File: src/rtl/dmem_arb_pkg.sv
// Shared types and constants for the data-memory arbiter.
// Latency: n/a (types only).
// Backpressure: n/a (types only).
package dmem_arb_pkg;

    // Registered owner of the port in the previous cycle.
    typedef enum logic [1:0] {
        IDLE,
        CORE,
        EXT
    } arb_state_t;

    // Tag carried with each read so the returning data reaches the right requester.
    typedef enum logic {
        OWN_CORE,
        OWN_EXT
    } owner_t;

    localparam logic [3:0] BE_ALL = 4'b1111;

    // Writes strobe only the requested bytes; reads always fetch the full word.
    function automatic logic [3:0] mem_en_of(input logic we, input logic [3:0] be);
        return we ? be : BE_ALL;
    endfunction

endpackage

File: src/rtl/arb_starve_ctr.sv
// Saturating count of consecutive cycles the external requester was refused.
// Latency: count updates one cycle after the refused/granted cycle.
// Backpressure: none; sat tells the arbiter to force the next ext grant.
// Ports: clk, rst_n, ext_req, ext_gnt in; cnt, sat out.
module arb_starve_ctr #(
    parameter int STARVE_MAX = 8,
    localparam int CNT_W     = $clog2(STARVE_MAX + 1)
) (
    input  logic             clk,
    input  logic             rst_n,
    input  logic             ext_req,
    input  logic             ext_gnt,
    output logic [CNT_W-1:0] cnt,
    output logic             sat
);

    assign sat = (cnt == CNT_W'(STARVE_MAX - 1));

    // Any grant or a dropped request breaks the starvation run.
    always_ff @(posedge clk or negedge rst_n) begin
        if (!rst_n) begin
            cnt <= '0;
        end else if (ext_req && !ext_gnt) begin
            if (!sat) begin
                cnt <= cnt + CNT_W'(1);
            end
        end else begin
            cnt <= '0;
        end
    end

endmodule

File: src/rtl/dmem_arbiter.sv
// Core/external arbiter for a shared single-port data memory; core has priority.
// Latency: grant and memory drive are combinational; read data returns one cycle after grant.
// Backpressure: core_stall holds the core's MEM stage on a forced ext beat; ext waits for ext_gnt.
// Ports: clk, rst_n; core_* request/stall/rdata; ext_* request/gnt/rvalid/rdata;
//        mem_* drive to the memory, mem_dout back from it.
// Option: define DMEM_ARB_LOCK_EN to add ext_lock, letting ext hold the port across beats.
module dmem_arbiter
    import dmem_arb_pkg::*;
#(
    parameter int ADDR_W     = 12,
    parameter int STARVE_MAX = 8
) (
    input  logic              clk,
    input  logic              rst_n,
    input  logic              core_req,
    input  logic              core_we,
    input  logic [3:0]        core_be,
    input  logic [ADDR_W-1:0] core_addr,
    input  logic [31:0]       core_wdata,
    output logic              core_stall,
    output logic [31:0]       core_rdata,
    input  logic              ext_req,
    input  logic              ext_we,
    input  logic [3:0]        ext_be,
    input  logic [ADDR_W-1:0] ext_addr,
    input  logic [31:0]       ext_wdata,
`ifdef DMEM_ARB_LOCK_EN
    input  logic              ext_lock,
`endif
    output logic              ext_gnt,
    output logic              ext_rvalid,
    output logic [31:0]       ext_rdata,
    output logic              mem_we,
    output logic [3:0]        mem_en,
    output logic [ADDR_W-1:0] mem_addr,
    output logic [31:0]       mem_din,
    input  logic [31:0]       mem_dout
);

    arb_state_t state_q, state_d;
    logic       req_c, req_e;
    logic       gnt_core, gnt_ext;
    logic       force_ext, lock_keep, starve_sat;
    logic [$clog2(STARVE_MAX + 1)-1:0] starve_cnt;

    logic       rd_vld_q;
    owner_t     rd_own_q;
    logic [31:0] core_rdata_q, ext_rdata_q;

    // Requests are masked while reset is held so every output sits at its idle value.
    assign req_c = core_req & rst_n;
    assign req_e = ext_req & rst_n;

    // A starved ext wins once; the EXT-state check keeps it to a single beat
    // even when STARVE_MAX is so small that the counter is always saturated.
    assign force_ext = req_e & starve_sat & (state_q != EXT);

`ifdef DMEM_ARB_LOCK_EN
    assign lock_keep  = (state_q == EXT) & ext_lock & req_e;
    assign core_stall = gnt_ext & (req_c | ext_lock);
`else
    assign lock_keep  = 1'b0;
    assign core_stall = gnt_ext & req_c;
`endif

    arb_starve_ctr #(
        .STARVE_MAX (STARVE_MAX)
    ) u_starve (
        .clk     (clk),
        .rst_n   (rst_n),
        .ext_req (req_e),
        .ext_gnt (gnt_ext),
        .cnt     (starve_cnt),
        .sat     (starve_sat)
    );

    always_ff @(posedge clk or negedge rst_n) begin
        if (!rst_n) begin
            state_q <= IDLE;
        end else begin
            state_q <= state_d;
        end
    end

    // Next state is whoever owns the port this cycle.
    always_comb begin
        gnt_core = 1'b0;
        gnt_ext  = 1'b0;
        state_d  = IDLE;
        if (req_e && (!req_c || force_ext || lock_keep)) begin
            gnt_ext = 1'b1;
            state_d = EXT;
        end else if (req_c) begin
            gnt_core = 1'b1;
            state_d  = CORE;
        end
    end

    assign ext_gnt  = gnt_ext;
    assign mem_addr = gnt_ext ? ext_addr  : core_addr;
    assign mem_din  = gnt_ext ? ext_wdata : core_wdata;
    assign mem_we   = gnt_ext ? ext_we    : (gnt_core & core_we);
    assign mem_en   = gnt_ext  ? mem_en_of(ext_we, ext_be)   :
                      gnt_core ? mem_en_of(core_we, core_be) : 4'b0000;

    always_ff @(posedge clk or negedge rst_n) begin
        if (!rst_n) begin
            rd_vld_q <= 1'b0;
            rd_own_q <= OWN_CORE;
        end else begin
            rd_vld_q <= (gnt_core & ~core_we) | (gnt_ext & ~ext_we);
            rd_own_q <= gnt_ext ? OWN_EXT : OWN_CORE;
        end
    end

    // Read data bypasses the holding registers on the return cycle so it is
    // visible one cycle after grant, then is held until the next owned read.
    assign ext_rvalid = rd_vld_q & (rd_own_q == OWN_EXT);
    assign core_rdata = (rd_vld_q && rd_own_q == OWN_CORE) ? mem_dout : core_rdata_q;
    assign ext_rdata  = ext_rvalid ? mem_dout : ext_rdata_q;

    always_ff @(posedge clk or negedge rst_n) begin
        if (!rst_n) begin
            core_rdata_q <= '0;
            ext_rdata_q  <= '0;
        end else begin
            core_rdata_q <= core_rdata;
            ext_rdata_q  <= ext_rdata;
        end
    end

endmodule

File: config.mk
export PLATFORM = asap7
export DESIGN_NAME = dmem_arbiter
export DESIGN_NICKNAME = d
export VERILOG_FILES = /design/src/rtl/dmem_arb_pkg.sv /design/src/rtl/arb_starve_ctr.sv /design/src/rtl/dmem_arbiter.sv
export SDC_FILE = /design/constraint.sdc
export NUM_CORES = 1
export LEC_CHECK = 0
export ABC_AREA = 1
export BUFFER_PORTS_ARGS = -buffer_cell BUFx2_ASAP7_75t_R
export CAP_MARGIN = 20
export CELL_PAD_IN_SITES_DETAIL_PLACEMENT = 0
export CELL_PAD_IN_SITES_GLOBAL_PLACEMENT = 1
export CORE_MARGIN = 1
export CORE_UTILIZATION = 33
export CORNER = BC
export DETAILED_ROUTE_END_ITERATION = 12
export GPL_TIMING_DRIVEN = 0
export HOLD_SLACK_MARGIN = 2.0
export MAX_ROUTING_LAYER = M5
export PLACE_DENSITY_LB_ADDON = 0.1
export SYNTH_ARGS = -nofsm -noshare
export SYNTH_HDL_FRONTEND = slang
export SYNTH_HIERARCHICAL = 1
export SYNTH_MINIMUM_KEEP_SIZE = 0
export SYNTH_SLANG_ARGS = --single-unit
export TNS_END_PERCENT = 100
File: constraint.sdc
# times in ps, capacitances in fF
create_clock -name clk -period 300 [get_ports clk]
set_input_delay 60 -clock clk [delete_from_list [all_inputs] [get_ports clk]]
set_output_delay 60 -clock clk [all_outputs]
set_load 0.5 [all_outputs]
======== After elaboration in Yosys (flattened, before gate mapping) ========
Cells that the tools add are included.
W data, S select, Z words.
word-level totals
  output and inout bits ................... 116
  logic and storage cells ................. 46
  register bits after elaboration ......... 72
  bits of input ports ..................... 134
cells by class
  multiplexer cells ....................... 17
  bitwise operators ....................... 13
  add/subtract/negate cells ............... 1
  reductions and logical operators ........ 6
  equal/unequal tests ..................... 3
operators with widths
  cell                   number
  $mux W32               3
  $mux W4                6
  $mux W12               1
  $and A1 B1 Y1          9
  $mux W1                6
  $add A4 B1 Y4 const B  1
  $eq A4 B3 Y1 const B   1
  $ne A2 B2 Y1 const B   2
  $logic_and A1 B1 Y1    3
  $not A1 Y1             3
  $logic_not A1 Y1       2
  $mux W2                1
  $logic_or A1 B1 Y1     1
  $or A1 B1 Y1           1

======== Logic depth before layout (Yosys ltp) ========
Gate-level depths: netlist of run 1.
  depth after elaboration ................. 9
  depth in mapped cells ................... 9
  mapped depth without buffers ............ 8

======== Hierarchy ========
The synthesis of run 1 kept the hierarchy.
by module, submodules not included
  module          seq. area each (um2)  times used  cells an instance  area an instance (um2)
  dmem_arbiter    25.398                1           403                56.804
  arb_starve_ctr  1.516                 1           23                 3.208

======== Least setup slack after synthesis of run 1 ========
Ideal clock, no wire load.
  path type ............................... reg-to-output
  from .................................... register u_starve.cnt[0]
  to ...................................... output port mem_din[26]
  buffers on the path ..................... 1
  stages on the path, launching flop included .. 9
  required time ........................... 240.0 ps
  arrival ................................. 177.6 ps
  setup slack ............................. 62.4 ps
  path through ............................ DFFASRHQNx1 > NOR2x2 > NAND3x1 > INVx1 > OAI21x1 > AOI21x1 > BUFx6f > NAND2x1 > NAND2x1
between the ends
  word-level cells in the longest chain between the ends .. 7
RTL lines
  element                     line                  source
  start, declared             arb_starve_ctr.sv:13  output logic [CNT_W-1:0] cnt,
  start signal, assigned      arb_starve_ctr.sv:25  cnt <= cnt + CNT_W'(1);
  $eq A4 B3 Y1                arb_starve_ctr.sv:17  assign sat = (cnt == CNT_W'(STARVE_MAX - 1));
  via starve_sat              dmem_arbiter.sv:43    logic force_ext, lock_keep, starve_sat;
  $and A1 B1 Y1 (2 in a row)  dmem_arbiter.sv:56    assign force_ext = req_e & starve_sat & (state_q != EXT);
  $logic_or A1 B1 Y1          dmem_arbiter.sv:90    if (req_e && (!req_c || force_ext || lock_keep)) begin
  $logic_and A1 B1 Y1         dmem_arbiter.sv:90
  $mux W1                     dmem_arbiter.sv:90
  via ext_gnt                 dmem_arbiter.sv:30    output logic ext_gnt,
  $mux W32                    dmem_arbiter.sv:101   assign mem_din = gnt_ext ? ext_wdata : core_wdata;
  end, declared               dmem_arbiter.sv:36    output logic [31:0] mem_din,
The timed path passes the listed nets, and every way through them passes these cells.

======== Final worst setup path of run 1 ========
  from .................................... register u_starve.cnt[1]
  to ...................................... output port mem_din[27]
between the ends
  word-level cells in the longest chain between the ends .. 7
RTL lines
  element                     line
  $eq A4 B3 Y1                arb_starve_ctr.sv:17
  via starve_sat              dmem_arbiter.sv:43
  $and A1 B1 Y1 (2 in a row)  dmem_arbiter.sv:56
  $logic_or A1 B1 Y1          dmem_arbiter.sv:90
  $logic_and A1 B1 Y1         dmem_arbiter.sv:90
  $mux W1                     dmem_arbiter.sv:90
  $mux W32                    dmem_arbiter.sv:101
The timed path passes the listed nets, and every way through them passes these cells.

==> results of run 1 <==
-- per-layer routing --
metal / global-route usage (%) / up-vias / part of all wire, %
M3: 14.46 / 368 / 41
M6: - / 0 / 0
M1: - / 1956 / -
M7: - / - / 0
M5: 4.234 / 0 / 7.9
M2: 17.20 / 2528 / 36
M4: 5.714 / 134 / 15
-- where the power goes --
part	internal [mW]	switching, mW	total, mW
Sequential	0.402	0.0339	0.436
Clock	0.111	0.131	0.242
Combinational	0.225	0.174	0.399
-- cell type report --
type / instances / area share, %
multi-input combinational: 310 / 34.24
sequential: 71 / 31.09
timing repair buffer: 256 / 21.80
tie: 71 / 3.588
buffer: 29 / 3.369
tap: 98 / 3.301
clock buffer: 12 / 1.499
inverter: 13 / 0.7074
clock inverter: 4 / 0.4042
-- state kept, by name (all words and copies together) (netlist names) --
signal,count
u_starve/cnt,4
rd_own_q,1
state_q,1
rd_vld_q,1
core_rdata_q,32
ext_rdata_q,32
-- path summary, 6_finish.rpt --
| check | start | end |
|---|---|---|
| min reg2reg | core_rdata_q[9] | core_rdata_q[9] |
| min in group clk | mem_dout[5] | ext_rdata_q[5] |
| min | rst_n | ext_rdata_q[30] |
| max | u_starve/cnt[1] | mem_din[27] |
| max reg2reg | u_starve/cnt[0] | u_starve/cnt[1] |
| max in group asynchronous | rst_n | core_rdata_q[18] |
-- timing repair --
action / CTS / global route
gates cloned: 0 / 0
endpoints found under the setup margin: 50 / 49
pin swaps: 3 / 2
resized for setup: 6 / 1
setup buffers: 5 / 2
-- stage by stage --
stage	instance area (um2)	TNS [ps]	setup slack, ps
finish	86.56	0	11.60
detailed placement	84.00	-3219	-64.72
global route	86.56	0	0.02659
CTS	86.33	0	0.5462
floorplan	62.99	0	62.40
global placement	84.00	-3227	-64.62
==> flow_summary.toml, run 1 <==
[outcome]
status = "completed"

[timing]
setup-violations-final = 0
finalMaxSlewViolations = 0
clock.fmax_mhz = 3467
worstMarginPinSlew_ps = 192.2
final_hold_viol_count = 0
timing.clock.skew_ps = 2.418
timing.final.crit_share_pct = 96.13
slew_headroom_pct = 39.93
timing.hold.ws_ps = 13.31
rsz0062_at_grt = "false"
min_period_ps = 288.4

[synth]
syn_area_um2 = 59.97
syn_area_per_cell_um2 = 0.1411
syn_inst = 425
yosys_warnings = 33

[worst_setup_path]
start_kind = "register"
r2r_slack_ps = 99
rr_worst_depth = 10
cp_slowest_cell = "DFFASRHQNx1"
path_max_fanout = 12
worstSetupPathType = "register to output pin"
required_ps = 240
crit_chain = "NOR2x2, NAND3x2, INVx2, OAI21x1, AOI21x1, BUFx6f, BUFx6f, NAND2x1, NAND2x1, BUFx2"
slowest_delay_ps = 50
crit_buf_inv = 4
path_delay_family = "buffers and inverters"
crit_arrival_ps = 228
cp-end-kind = "output pin"
path_depth = 10

[finish]
layout_common_cells = "BUFx2, NAND2x1, DFFASRHQNx1, TIEHIx1, OAI21x1"
antenna_cells = 0
final_common_cell = "BUFx2"
finalNonFillerCells = 864
seq_area_um2 = 26.91
finish.utilization_pct = 48.66
layout.nets = 895
n_fill_cell = 1001
drive_above_1_share_pct = 45.82
multiInputGateArea_um2 = 29.64
area_growth_pct = 44.35

[routing]
drt-wirelength-per-cell_um = 1.875
vias_per_cell = 5.771
dr.pass1.iters = 4
wl_m4_um = 238
drtIter0Drc = 56
drc_errors = 0
ant_nets = 0
vias = 4986
wl_m3_um = 669
routed_wl_mm = 1.620
wl_m2_um = 584

[floorplanning]
die_area_um2 = 239.6
die_h_um = 15.48
io_pins = 250
design.core.area_um2 = 177.9
die_x_um = 15.48
rows = 49
initial_core_util_pct = 33.71

[placed_design]
gp_congestion = 0.6300
portBuffers = 249
placed_cells = 841
hpwl_mm = 1.329

[global_route]
grt_max_degree = 75
grt_pass1_wl_mm = 2.546
grt_usage_pct = 10.85
overflow = 0
grt_pass1_vias = 5054

[clock_tree]
root_buffer = "BUFx4"
cts_max_path_buffers = 2
cts_hold_buf = 0
htree_levels = 3
cts_tree = "done"
clk_pin_slew_ps = 18
clock-sinks = 71
cts_buffers = 9
clk_latency_ps = 46

[power]
p_leak_nw = 45.32
peakVddDrop_mv = 3.488
power.total_mw = 1.076
powerDensity_nw_per_um2 = 12430

[run]
cap_violations = 0

[worst_hold_path]
worstHoldPathType = "primary input to async pin"
(Power assumes the default switching activity.)
==> run 2, diff against run 1 <==
==> constraint.sdc (replaced) <==
# times in ps, capacitances in fF
create_clock -name clk -period 300 [get_ports clk]
set_input_delay 60 -clock clk [delete_from_list [all_inputs] [get_ports clk]]
set_output_delay 60 -clock clk [all_outputs]
set_load 10 [all_outputs]
==> run 2 against run 1 <==
Net effect:
- total power increased by 35%
- critical path depth unchanged
- clock power about the same
- non-clock buffer count increased by 2
- sequential share of layout area decreased by 1.5 points
- critical path type unchanged
- highest routed layer unchanged
==> flow_summary.toml, run 2 (synthesis gave the netlist of run 1 again) <==
[outcome]
status = "completed"

[clock_tree]
cts_max_path_buffers = 2
clock-sinks = 71
htree_levels = 3
clk_pin_slew_ps = 18
cts_tree = "done"
clk_latency_ps = 46
root_buffer = "BUFx4"
cts_hold_buf = 0
cts_buffers = 9

[routing]
vias = 5057
ant_nets = 0
vias_per_cell = 5.839
drc_errors = 0
drtIter0Drc = 44
routed_wl_mm = 1.652
drt-wirelength-per-cell_um = 1.908
dr.pass1.iters = 3

[timing]
slew_headroom_pct = 43.71
setup-violations-final = 0
rsz0062_at_grt = "true"
timing.hold.ws_ps = 6.047
fin_ws_ps = 6.085
timing.final.crit_share_pct = 97.97
min_period_ps = 293.9
timing.clock.skew_ps = 2.442
worstMarginPinSlew_ps = 180.1
final_hold_viol_count = 0
tns_ps = 0
clock.fmax_mhz = 3402
finalMaxSlewViolations = 0

[finish]
final_common_cell = "BUFx2"
finish.utilization_pct = 51.11
drive_above_1_share_pct = 45.83
n_fill_cell = 990
layout.nets = 897
final_cell_area_um2 = 90.92
area_growth_pct = 51.62
finalNonFillerCells = 866
antenna_cells = 0
layout_common_cells = "BUFx2, NAND2x1, DFFASRHQNx1, TIEHIx1, BUFx6f"
reg_top3 = "core_rdata_q (32), ext_rdata_q (32), u_starve/cnt (4)"

[run]
cap_violations = 0

[power]
p_comb_share_pct = 53.3
p_leak_nw = 50.45
clkPwrFrac_pct = 16.7
powerDensity_nw_per_um2 = 15950
cellInternalPower_mw = 0.7742
power.total_mw = 1.450
peakVddDrop_mv = 3.667
seqPwrFrac_pct = 30.0
power_switching_mw = 0.6762
sw_frac_of_total_pct = 46.62

[floorplanning]
io_pins = 250
die_x_um = 15.48
initial_core_util_pct = 33.71
die_area_um2 = 239.6
die_h_um = 15.48
design.core.area_um2 = 177.9
rows = 49

[global_route]
grt_pass1_wl_mm = 2.582
grt_max_degree = 75
overflow = 0
grt_usage_pct = 10.98
grt_pass1_vias = 5154

[worst_setup_path]
worstSetupPathType = "register to output pin"
crit_arrival_ps = 234
path_delay_family = "buffers and inverters"
cp_slowest_cell = "DFFASRHQNx1"
reg2reg_to = "u_starve/cnt[1]"
start_kind = "register"
r2r_start = "u_starve/cnt[0]"
required_ps = 240
cp-end-kind = "output pin"
crit_chain = "NOR2x2, NAND3x2, INVx2, OAI21x1, AOI21x1, BUFx6f, BUFx12f, NAND2x1, NAND2x1, BUFx6f"
rr_worst_depth = 11
path_max_fanout = 12
crit_buf_inv = 4
r2r_slack_ps = 89
slowest_delay_ps = 51

[worst_hold_path]
worstHoldPathType = "primary input to async pin"

[placed_design]
placed_cells = 841
portBuffers = 249
hpwl_mm = 1.329
dpl_cell_area_um2 = 84.00
pre_cts_ws_ps = -77.44
gp_congestion = 0.6300
run 2: changes by cell type in the layout (fill, tap and decap cells not counted), sizes merged:
cell,before,now
BUF,297,299
run 2: what timing repair did:
item	CTS	global route
cloned	0	0
setup buffers	6	3
pin swaps	3	13
setup endpoints to repair	50	50
resized for setup	136	28
run 2: worst max-delay path by stage:
stage,from,endpoint,slack [ps],depth (start not counted)
2_1_floorplan,u_starve/cnt[0],mem_din[26],31,8
3_3_place_gp,rst_n,mem_din[29],-77,7
3_5_place_dp,rst_n,mem_din[27],-77,7
4_1_cts,u_starve/cnt[0],mem_din[2],-2,10
5_1_grt,u_starve/cnt[0],mem_din[3],-5,10
6_report,u_starve/cnt[0],mem_din[27],6,10
run 2: power groups by stage:
| stage | Combinational [mW] | Sequential [mW] | Clock (mW) |
|---|---|---|---|
| floorplan | 0.554 | 0.442 | 0 |
| global placement | 0.735 | 0.444 | 0 |
| detailed placement | 0.737 | 0.445 | 0 |
| CTS | 0.770 | 0.436 | 0.246 |
| global route | 0.796 | 0.438 | 0.257 |
| finish | 0.773 | 0.436 | 0.242 |
run 2: layer usage:
layer	up-vias	global-route usage, %	wire length [um]	share of wire, %
M1	1960	-	-	-
M2	2573	17.22	587	36
M3	383	14.73	687	42
M4	141	5.893	247	15
M5	0	4.268	130	7.9
M6	0	-	0	0
M7	-	-	0	0
run 2: layout make-up:
class	instances	area (um2)	share of cell area, %
Multi-Input combinational cell	310	29.58	32.54
Sequential cell	71	26.91	29.60
Timing Repair Buffer	258	22.64	24.90
Buffer	29	3.558	3.913
Tie cell	71	3.106	3.416
Tap cell	98	2.858	3.143
Clock buffer	12	1.298	1.427
Inverter	13	0.6124	0.6735
Clock inverter	4	0.3499	0.3849
==> run 3, diff against run 2 <==
--- a/config.mk
+++ b/config.mk
@@ -5,11 +5,8 @@
 export SDC_FILE = /design/constraint.sdc
 export NUM_CORES = 1
 export LEC_CHECK = 0
-export ABC_AREA = 1
 export BUFFER_PORTS_ARGS = -buffer_cell BUFx2_ASAP7_75t_R
 export CAP_MARGIN = 20
-export CELL_PAD_IN_SITES_DETAIL_PLACEMENT = 0
-export CELL_PAD_IN_SITES_GLOBAL_PLACEMENT = 1
 export CORE_MARGIN = 1
 export CORE_UTILIZATION = 33
 export CORNER = BC
@@ -17,7 +14,6 @@
 export GPL_TIMING_DRIVEN = 0
 export HOLD_SLACK_MARGIN = 2.0
 export MAX_ROUTING_LAYER = M5
-export PLACE_DENSITY_LB_ADDON = 0.1
 export SYNTH_ARGS = -nofsm -noshare
 export SYNTH_HDL_FRONTEND = slang
 export SYNTH_HIERARCHICAL = 1
==> run 3 against run 2 <==
Net effect:
- the flow now finishes with violations (negative setup slack)
- first-iteration DRC count increased by 27%
- global-route usage increased by 0.58 points
- clock skew increased by 0.052 ps
- sequential power grew 8.7%
- worst hold slack gained 1.7 ps
- setup slack got worse by 41 ps
- area after synthesis down 9.3%
- clock-buffer cell count fell by 1
- critical path depth decreased by 2
- combinational power up 9.8%
- non-clock buffer count stayed put
- via count decreased by 4.0%
- critical path type is now primary input to output pin
- largest power group unchanged
- highest routed layer unchanged
==> flow_summary.toml, run 3 <==
[outcome]
status = "finished with violations"
failed_checks = "negative setup slack"

[floorplanning]
die_area_um2 = 220.1
io_pins = 250
die_x_um = 14.84
initial_core_util_pct = 33.48
die_h_um = 14.84
design.core.area_um2 = 162.4
rows = 47

[worst_setup_path]
start_kind = "primary input"
r2r_slack_ps = 59
slowest_delay_ps = 31
crit_buf_inv = 4
crit_top_cell = "BUFx6f"
worstSetupPathType = "primary input to output pin"
cp-end-kind = "output pin"
required_ps = 240
crit_chain = "BUFx6f, NAND2x2, AO221x2, INVx5, BUFx6f, AND2x4, AO21x2, BUFx6f"
path_max_fanout = 74
path_delay_family = "buffers and inverters"
crit_arrival_ps = 274
cp_slowest_cell = "AO221x2"

[finish]
final_common_cell = "BUFx2"
area_growth_pct = 60.04
reg_top3 = "core_rdata_q (32), ext_rdata_q (32), u_starve/cnt (4)"
drive_above_1_share_pct = 67.32
final_cell_area_um2 = 87.01
antenna_cells = 0
n_fill_cell = 842
layout_common_cells = "BUFx2, DFFASRHQNx1, TIEHIx1"
finish.utilization_pct = 53.58
layout.nets = 843

[synth]
ys_top_cells_by_area = "DFFASRHQNx1, OA21x2, NAND2x1, AO21x2, AND2x2"
yosys_warnings = 33
ys_ff_latch = 71
async_flop_share_pct = 100.0
syn_area_per_cell_um2 = 0.1485
yosys.area.top_type = "DFFASRHQNx1"
seq_area_frac_synth_pct = 49.50
ys.flop_type = "DFFASRHQNx1"
netlist.area_leader.share_pct = 49.50
synth_commonest_cells = "DFFASRHQNx1, NAND2x1, OA21x2"
syn_area_um2 = 54.37
syn_inst = 366
ys_types = 24

[clock_tree]
cts_buffers = 9
clk_pin_slew_ps = 18
htree_levels = 3
cts_max_path_buffers = 2
cts_tree = "done"
cts_hold_buf = 0
clk_latency_ps = 47
root_buffer = "BUFx4"
clock-sinks = 71

[routing]
vias = 4854
drt-wirelength-per-cell_um = 2.020
drtIter0Drc = 56
dr.pass1.iters = 4
routed_wl_mm = 1.630
drc_errors = 0
vias_per_cell = 6.015
ant_nets = 0

[timing]
final_hold_viol_count = 0
timing.final.crit_share_pct = 111.5
rsz0062_at_grt = "true"
timing.clock.skew_ps = 2.494
finalMaxSlewViolations = 0
fin_ws_ps = -34.44
clock.fmax_mhz = 2990
setup-violations-final = 50
tns_ps = -1620
worstMarginPinSlew_ps = 214.8
slew_headroom_pct = 32.88
min_period_ps = 334.4

[placed_design]
hpwl_mm = 1.252
portBuffers = 248
gp_congestion = 0.6377
dpl_cell_area_um2 = 78.21

[global_route]
grt_pass1_wl_mm = 2.493
grt_pass1_vias = 4846
grt_usage_pct = 11.57
grt_max_degree = 75
overflow = 0

[power]
peakVddDrop_mv = 3.533
power.total_mw = 1.572
powerDensity_nw_per_um2 = 18060
p_leak_nw = 51.35

[run]
cap_violations = 0

[worst_hold_path]
worstHoldPathType = "primary input to async pin"
==> run 3: worst register-to-register path: stages, from the launching register on <==
cell and delay, ps:
DFFASRHQNx1 50, OR4x2 35, INVx2 7, INVx2 5, AO221x2 34, INVx3 14
BUFx6f 17, BUFx3 13, BUFx3 13, INVx1 5, AND2x2 16, OA211x2 26
==> run 3: per-layer routing <==
metal | GRT usage [%] | up-vias | part of all wire [%] | routed length, um
M1 | - | 1810 | - | -
M2 | 17.62 | 2509 | 35 | 572
M3 | 15.72 | 400 | 43 | 706
M4 | 6.222 | 135 | 14 | 222
M5 | 4.733 | 0 | 7.9 | 128
M6 | - | 0 | 0 | 0
M7 | - | - | 0 | 0
==> run 3: power breakdown <==
group          leakage, nW  switching (mW)  internal (mW)
logic                 41.6           0.542          0.308
registers             8.45          0.0381          0.436
clock network         1.33           0.131          0.118
total                 51.3           0.711          0.861
==> run 3: timing repair <==
action	in CTS	in global routing
pin swaps	7	22
setup buffers	5	5
hold endpoints to repair	0	0
endpoints found under the setup margin	51	50
cloned	1	4
gates resized for setup	162	40
==> run 3: logic make-up (layout without fill, tap and decap cells) <==
logic type,count (synthesis),after routing,share of synthesized area [%]
compound gates,125,125,23.65
buf+inv,41,319,6.061
flops,71,71,49.50
other cells,2,71,0.1609
simple gates,127,127,20.62
==> run 3: final timing paths <==
| check | start | end | cells past startpoint |
|---|---|---|---|
| setup reg to reg | u_starve/cnt[0] | u_starve/cnt[2] | 11 |
| hold / removal | rst_n | ext_rdata_q[19] | 1 |
| hold reg to reg | ext_rdata_q[11] | ext_rdata_q[11] | 2 |
| min in group clk | ext_we | rd_vld_q | 2 |
| setup / recovery | rst_n | mem_din[14] | 8 |
| max in group asynchronous | rst_n | ext_rdata_q[10] | 1 |
==> run 3: cell type report <==
class	count	area, um2	area share, %
repair inverters	1	0.07290	0.08378
multi-input cells	252	25.47	29.27
flip-flops and latches	71	26.91	30.93
clock inverters	4	0.3499	0.4021
repair buffers	262	23.34	26.83
inverters	16	0.8165	0.9383
clock buffers	11	1.327	1.525
tie cells	71	3.106	3.569
plain buffers	25	2.872	3.301
well taps	94	2.741	3.150
==> run 3: stage by stage <==
step                      hold slack, ps  cells  worst slack, ps
final                              7.726    807           -34.44
after global routing               7.795    807           -27.76
after CTS                          16.76    798           -24.31
after detailed placement           45.50    777           -84.25
after global placement             45.25    777           -81.39
after floorplan                    43.10    435            39.21
